[config.mk]
export PLATFORM = ihp-sg13g2
export DESIGN_NAME = sr_xfer_ctrl_flat
export DESIGN_NICKNAME = d
export VERILOG_FILES = /design/src/rtl/sr_xfer_ctrl_if.sv /design/src/rtl/sr_xfer_ctrl.sv /design/src/flat_wrapper.sv
export SDC_FILE = /design/constraint.sdc
export NUM_CORES = 1
export LEC_CHECK = 0
export ABC_AREA = 1
export BUFFER_PORTS_ARGS = -buffer_cell sg13g2_buf_2
export CAP_MARGIN = 40
export CORE_MARGIN = 24
export CORE_UTILIZATION = 50
export DETAILED_ROUTE_END_ITERATION = 10
export GPL_TIMING_DRIVEN = 0
export PLACE_DENSITY_LB_ADDON = 0.12
export REMOVE_ABC_BUFFERS = 1
export SLEW_MARGIN = 20
export SYNTH_ARGS = -nofsm -noshare
export SYNTH_HDL_FRONTEND = slang
export SYNTH_SLANG_ARGS = --single-unit
export TNS_END_PERCENT = 5
[constraint.sdc]
create_clock -name C -period 1.8 [get_ports C]
set_clock_uncertainty 0.1 [all_clocks]
set_input_delay 0 -clock C [delete_from_list [all_inputs] [get_ports C]]
set_output_delay 0 -clock C [all_outputs]
set_load 0.005 [all_outputs]
[src/rtl/sr_xfer_ctrl_if.sv]
// Handshake and data bundle between a register-access front end and the
// shift-register transfer sequencer.
interface sr_xfer_ctrl_if #(
    parameter int Width = 16,
    parameter int LenW  = 5
);
    logic             START;
    logic             ABORT;
    logic [LenW-1:0]  LEN;
    logic [Width-1:0] D;
    logic [Width-1:0] SR_D;
    logic             SR_L;
    logic             SR_CE;
    logic             SCLK;
    logic             BUSY;
    logic             DONE;

    modport master (
        output START, ABORT, LEN, D,
        input  SR_D, SR_L, SR_CE, SCLK, BUSY, DONE
    );

    modport slave (
        input  START, ABORT, LEN, D,
        output SR_D, SR_L, SR_CE, SCLK, BUSY, DONE
    );
endinterface

[src/rtl/sr_xfer_ctrl.sv]
// Sequencer for a parallel-load shift register: load once, then issue LEN
// shift enables at a divided bit rate with an aligned serial clock.
module sr_xfer_ctrl #(
    parameter int Width = 16,
    parameter int Div   = 4,
    parameter int LenW  = 5
) (
    input  logic           C,
    input  logic           CLR,
    sr_xfer_ctrl_if.slave  bus
);
    localparam int DW = $clog2(Div);

    typedef enum logic [1:0] {IDLE, LOAD, SHIFT, FINISH} state_t;

    state_t           state_r, state_s;
    logic [DW-1:0]    dcnt_r, dcnt_s;
    logic [LenW-1:0]  bcnt_r, bcnt_s;
    logic [LenW-1:0]  n_r, n_s;
    logic [LenW-1:0]  eff_len_s;
    logic [Width-1:0] sr_d_r, sr_d_s;
    logic             sr_l_r, sr_ce_r, sclk_r, busy_r, done_r;
    logic             sr_l_s, sr_ce_s, sclk_s, busy_s, done_s;

    // Effective length: zero or oversize requests shift the full register.
    always_comb begin
        if ((bus.LEN == {LenW{1'b0}}) || (bus.LEN > LenW'(Width))) begin
            eff_len_s = LenW'(Width);
        end else begin
            eff_len_s = bus.LEN;
        end
    end

    // Next-state and counter update.
    always_comb begin
        state_s = state_r;
        dcnt_s  = dcnt_r;
        bcnt_s  = bcnt_r;
        n_s     = n_r;
        sr_d_s  = sr_d_r;
        case (state_r)
            IDLE: begin
                if (bus.START && !bus.ABORT) begin
                    state_s = LOAD;
                    sr_d_s  = bus.D;
                    n_s     = eff_len_s;
                end else begin
                    state_s = IDLE;
                end
            end
            LOAD: begin
                dcnt_s = {DW{1'b0}};
                bcnt_s = {LenW{1'b0}};
                if (bus.ABORT) begin
                    state_s = IDLE;
                end else begin
                    state_s = SHIFT;
                end
            end
            SHIFT: begin
                if (bus.ABORT) begin
                    state_s = IDLE;
                    dcnt_s  = {DW{1'b0}};
                    bcnt_s  = {LenW{1'b0}};
                end else if (dcnt_r == DW'(Div - 1)) begin
                    dcnt_s = {DW{1'b0}};
                    if (bcnt_r == (n_r - LenW'(1))) begin
                        state_s = FINISH;
                        bcnt_s  = {LenW{1'b0}};
                    end else begin
                        bcnt_s = bcnt_r + LenW'(1);
                    end
                end else begin
                    dcnt_s = dcnt_r + DW'(1);
                end
            end
            FINISH: begin
                state_s = IDLE;
            end
            default: begin
                state_s = IDLE;
                dcnt_s  = {DW{1'b0}};
                bcnt_s  = {LenW{1'b0}};
            end
        endcase
    end

    // Outputs are precomputed from the next state so they leave a flop edge-aligned with it.
    always_comb begin
        sr_l_s  = (state_s == LOAD);
        busy_s  = (state_s != IDLE);
        sr_ce_s = (state_s == SHIFT) && (dcnt_s == DW'(Div - 1));
        sclk_s  = (state_s == SHIFT) && (dcnt_s >= DW'(Div / 2));
        done_s  = (state_s == FINISH);
    end

    // State, counters and output registers.
    always_ff @(posedge C or posedge CLR) begin
        if (CLR) begin
            state_r <= IDLE;
            dcnt_r  <= {DW{1'b0}};
            bcnt_r  <= {LenW{1'b0}};
            n_r     <= {LenW{1'b0}};
            sr_d_r  <= {Width{1'b0}};
            sr_l_r  <= 1'b0;
            sr_ce_r <= 1'b0;
            sclk_r  <= 1'b0;
            busy_r  <= 1'b0;
            done_r  <= 1'b0;
        end else begin
            state_r <= state_s;
            dcnt_r  <= dcnt_s;
            bcnt_r  <= bcnt_s;
            n_r     <= n_s;
            sr_d_r  <= sr_d_s;
            sr_l_r  <= sr_l_s;
            sr_ce_r <= sr_ce_s;
            sclk_r  <= sclk_s;
            busy_r  <= busy_s;
            done_r  <= done_s;
        end
    end

    assign bus.SR_D  = sr_d_r;
    assign bus.SR_L  = sr_l_r;
    assign bus.SR_CE = sr_ce_r;
    assign bus.SCLK  = sclk_r;
    assign bus.BUSY  = busy_r;
    assign bus.DONE  = done_r;
endmodule

[src/flat_wrapper.sv]
// flat-port wrapper written by rule: the top's interface ports become plain ports
module sr_xfer_ctrl_flat 
#(
    parameter int Width = 16,
    parameter int Div   = 4,
    parameter int LenW  = 5
)
  (C, CLR, bus_START, bus_ABORT, bus_LEN, bus_D, bus_SR_D, bus_SR_L, bus_SR_CE, bus_SCLK, bus_BUSY, bus_DONE);
  sr_xfer_ctrl_if #(.Width(Width), .LenW(LenW)) bus_i ();
  input  logic C;
  input  logic CLR;
  input wire logic [$bits(bus_i.START)-1:0] bus_START;
  input wire logic [$bits(bus_i.ABORT)-1:0] bus_ABORT;
  input wire logic [$bits(bus_i.LEN)-1:0] bus_LEN;
  input wire logic [$bits(bus_i.D)-1:0] bus_D;
  output wire logic [$bits(bus_i.SR_D)-1:0] bus_SR_D;
  output wire logic [$bits(bus_i.SR_L)-1:0] bus_SR_L;
  output wire logic [$bits(bus_i.SR_CE)-1:0] bus_SR_CE;
  output wire logic [$bits(bus_i.SCLK)-1:0] bus_SCLK;
  output wire logic [$bits(bus_i.BUSY)-1:0] bus_BUSY;
  output wire logic [$bits(bus_i.DONE)-1:0] bus_DONE;
  assign bus_i.START = bus_START;
  assign bus_i.ABORT = bus_ABORT;
  assign bus_i.LEN = bus_LEN;
  assign bus_i.D = bus_D;
  assign bus_SR_D = bus_i.SR_D;
  assign bus_SR_L = bus_i.SR_L;
  assign bus_SR_CE = bus_i.SR_CE;
  assign bus_SCLK = bus_i.SCLK;
  assign bus_BUSY = bus_i.BUSY;
  assign bus_DONE = bus_i.DONE;
  sr_xfer_ctrl #(.Width(Width), .Div(Div), .LenW(LenW)) u_core (.C(C), .CLR(CLR), .bus(bus_i));
endmodule
==> flow_metrics.tcl <==
set metrics [dict create \
    start_util_pct 52.4 \
    io_buffers 45 \
    timing.final.crit_share_pct 81.3 \
    synth_ff_type "dfrbpq_1" \
    cp-startpoint "bus_ABORT" \
    cp_top_family "buffers and inverters" \
    synth.largest_area_cell "dfrbpq_1" \
    reg2reg_to "u_core.n_r[0]$_DFFE_PP0P_" \
    relSlewSlack_pct 90.3 \
    maxSlewViolCount 0 \
    ctsResizeCount 0 \
    r2r_setup_slack_ps 360 \
    swShare_pct 19.4 \
    grt_max_degree 9 \
    grt_pass1_vias 1382 \
    worst-endpoint-required_ps 1780 \
    core_area_um2 5340 \
    vias 1227 \
    synth_seq_area_share_pct 61.3 \
    cp_slowest_cell "dlygate4sd3_1" \
    gr-total-overflow 0 \
    cap_viol_max_count 0 \
    finalSetupViolCount 0 \
    reg2reg_from "u_core.state_r[0]$_DFF_PP0_" \
    worstMarginPinSlew_ps 243 \
    hold_viol_final 0 \
    first_pass_iters 4 \
    path_clk_slew_ps 40 \
    power_switching_mw 0.392 \
    rsz0062_at_grt "false" \
    htree_levels 3 \
    place.gp.congestion 0.534 \
    leakagePower_nw 121 \
    synth.area.top_cells "dfrbpq_1 (61%), mux2_1 (10%), nand2_1 (6.2%)" \
    pwr-share-clk_pct 18.1 \
    crit_cells 9 \
    grt_pass1_wl_um 8920 \
    layout_commonest_cell "buf_2" \
    crit_path_max_incr_delay_ps 400 \
    antenna_found_initial 0 \
    cp_data_arrival_time_ps 1440 \
    route.detailed.drc 0 \
    layout-drive-gt1-share_pct 24.2 \
    worstSetupPathType "in -> reg" \
    cts_root_buffer "buf_4" \
    power.internal_mw 1.63 \
    drt_iter0_drc 69 \
    fin_area_um2 3840 \
    syn_area_um2 2800 \
    antenna_cells 0 \
    crit_fanout 8 \
    pwr-share-comb_pct 17.7 \
    final_antenna_net_count 0 \
    status "finished clean" \
    ys_ff_latch 35 \
    clock_latency_ps 220 \
    fillCellCount 255 \
    fin_crit_ps 1460 \
    die_area_um2 15100 \
    crit_path_end_kind "register" \
    postSynthCellCount 148 \
    io_pins 46 \
    critical_path.cell_chain "dlygate4sd3_1, buf_2, inv_1, nand4_1, buf_1, inv_1, nand3_1, dlygate4sd3_1, o21ai_1" \
    drv_fanout 0 \
    post_drt_wl_per_cell_um 23.5 \
    hold_path.class "in -> reg" \
    cts_inserted_buffers 9 \
    peakVddDrop_mv 2.95 \
    cts_setup_buffers 0 \
    p_total_mw 2.02 \
    dpl-instance-area_um2 3260 \
    ys_warn_count 1 \
    die_h_um 123 \
    grt_usage_pct 5.42 \
    rr_worst_depth 7 \
    cts_sinks 35 \
    dpl.hpwl_um 4070 \
    synth.distinct_cells 20 \
    final_cell_mix "buf_2 (45), dfrbpq_1 (35), inv_1 (27)" \
    startpoint_type "primary input" \
    avgSynthCellArea_um2 18.9 \
    via_per_inst 5.11 \
    cp-endpoint "u_core.n_r[0]$_DFFE_PP0P_" \
    fmax_ghz 0.683 \
    area_growth_pct 37.2 \
    rows 19 \
    yosys.area.top_type_share_pct 61.3 \
    cts_buffer_depth 2 \
    wl_um 5650 \
    nWellTaps 0 \
    cts_tree "built" \
    power_frac_seq_pct 64.2 \
    fp.dieW_um 123 \
    cellPowerDensity_nw_per_um2 527 \
    path_buf_inv 6 \
    nNetsFinal 262 \
]
-- logic make-up (layout without fill, tap and decap cells) --
kind of cell	after synthesis	count (layout)	share of synthesized area [%]
simple gates	55	55	16.2
flops	35	35	61.3
buf+inv	24	116	4.80
mux	16	16	10.4
compound gates	11	11	3.70
xor+xnor	7	7	3.63
-- layer usage --
layer | vias up | global-route usage (%) | wire length (um) | part of all wire (%)
Metal5 | - | 0 | 0 | 0
Metal2 | 535 | 13.9 | 3320 | 59
Metal3 | 8 | 8.43 | 2290 | 41
Metal4 | 0 | 0 | 38 | 0.67
Metal1 | 684 | - | - | -
-- repair_timing --
item | in CTS | in global routing
hold endpoints to repair | 26 | 0
endpoints found under the setup margin | 0 | 0
hold buffers | 26 | 0
-- worst min path at each step --
stage,from,to,slack (ps),cells after the start
finish,bus_START,u_core.state_r[0]$_DFF_PP0_,40,4
global route,bus_START,u_core.state_r[0]$_DFF_PP0_,70,4
floorplan,bus_ABORT,u_core.state_r[1]$_DFF_PP0_,-40,1
global placement,bus_ABORT,u_core.state_r[1]$_DFF_PP0_,50,2
CTS,bus_START,u_core.state_r[0]$_DFF_PP0_,40,4
detailed placement,bus_ABORT,u_core.state_r[1]$_DFF_PP0_,50,2
-- synthesized netlist by cell type, types with 2 or more instances --
library cell  number
nor2_1            12
dfrbpq_1          35
nand3_1            9
xnor2_1            6
inv_1             22
nand2_1           24
a21oi_1            3
nor2_2             2
buf_1              2
o21ai_1            7
mux2_1            16
nor3_1             2
-- per-stage QoR --
step / setup WS, ps / utilization, % / TNS, ps / cells / hold slack [ps]
after global routing: 185 / 71.9 / 0 / 240 / 65.1
final: 337 / 71.9 / 0 / 240 / 42.4
after floorplan: 17.6 / - / 0 / 146 / -37.5
after detailed placement: 631 / 61.0 / 0 / 200 / 50.4
after global placement: -395 / 59.7 / -2510 / 191 / 47.5
after CTS: 350 / 71.9 / 0 / 240 / 43.4
-- tightest hold or removal path: stages --
cell     delay [ps]
buf_2            60
nand4_1          40
buf_1           150
nand2_1          70
-- registers in the layout, indices dropped and copies added (netlist names) --
signal	flops
u_core.bus.SR_D	16
u_core.bcnt_r	5
u_core.n_r	5
u_core.dcnt_r	2
u_core.state_r	2
u_core.bus.BUSY	1
u_core.bus.DONE	1
u_core.bus.SCLK	1
u_core.bus.SR_CE	1
u_core.bus.SR_L	1
-- power groups by stage --
stage | clock, mW | combinational (mW) | sequential (mW)
global placement | 0 | 0.314 | 1.31
global route | 0.411 | 0.399 | 1.31
floorplan | 0 | 0.198 | 1.30
detailed placement | 0 | 0.328 | 1.31
CTS | 0.373 | 0.358 | 1.30
finish | 0.367 | 0.358 | 1.30
-- layout make-up --
cell class,instances,area [um^2],share of cell area (%)
Clock buffer,9,131,3.40
Multi-Input combinational cell,89,949,24.7
Inverter,22,120,3.12
Sequential cell,35,1710,44.7
Timing Repair Buffer,80,898,23.4
Clock inverter,5,27.2,0.709
(Power assumes the default switching activity.)
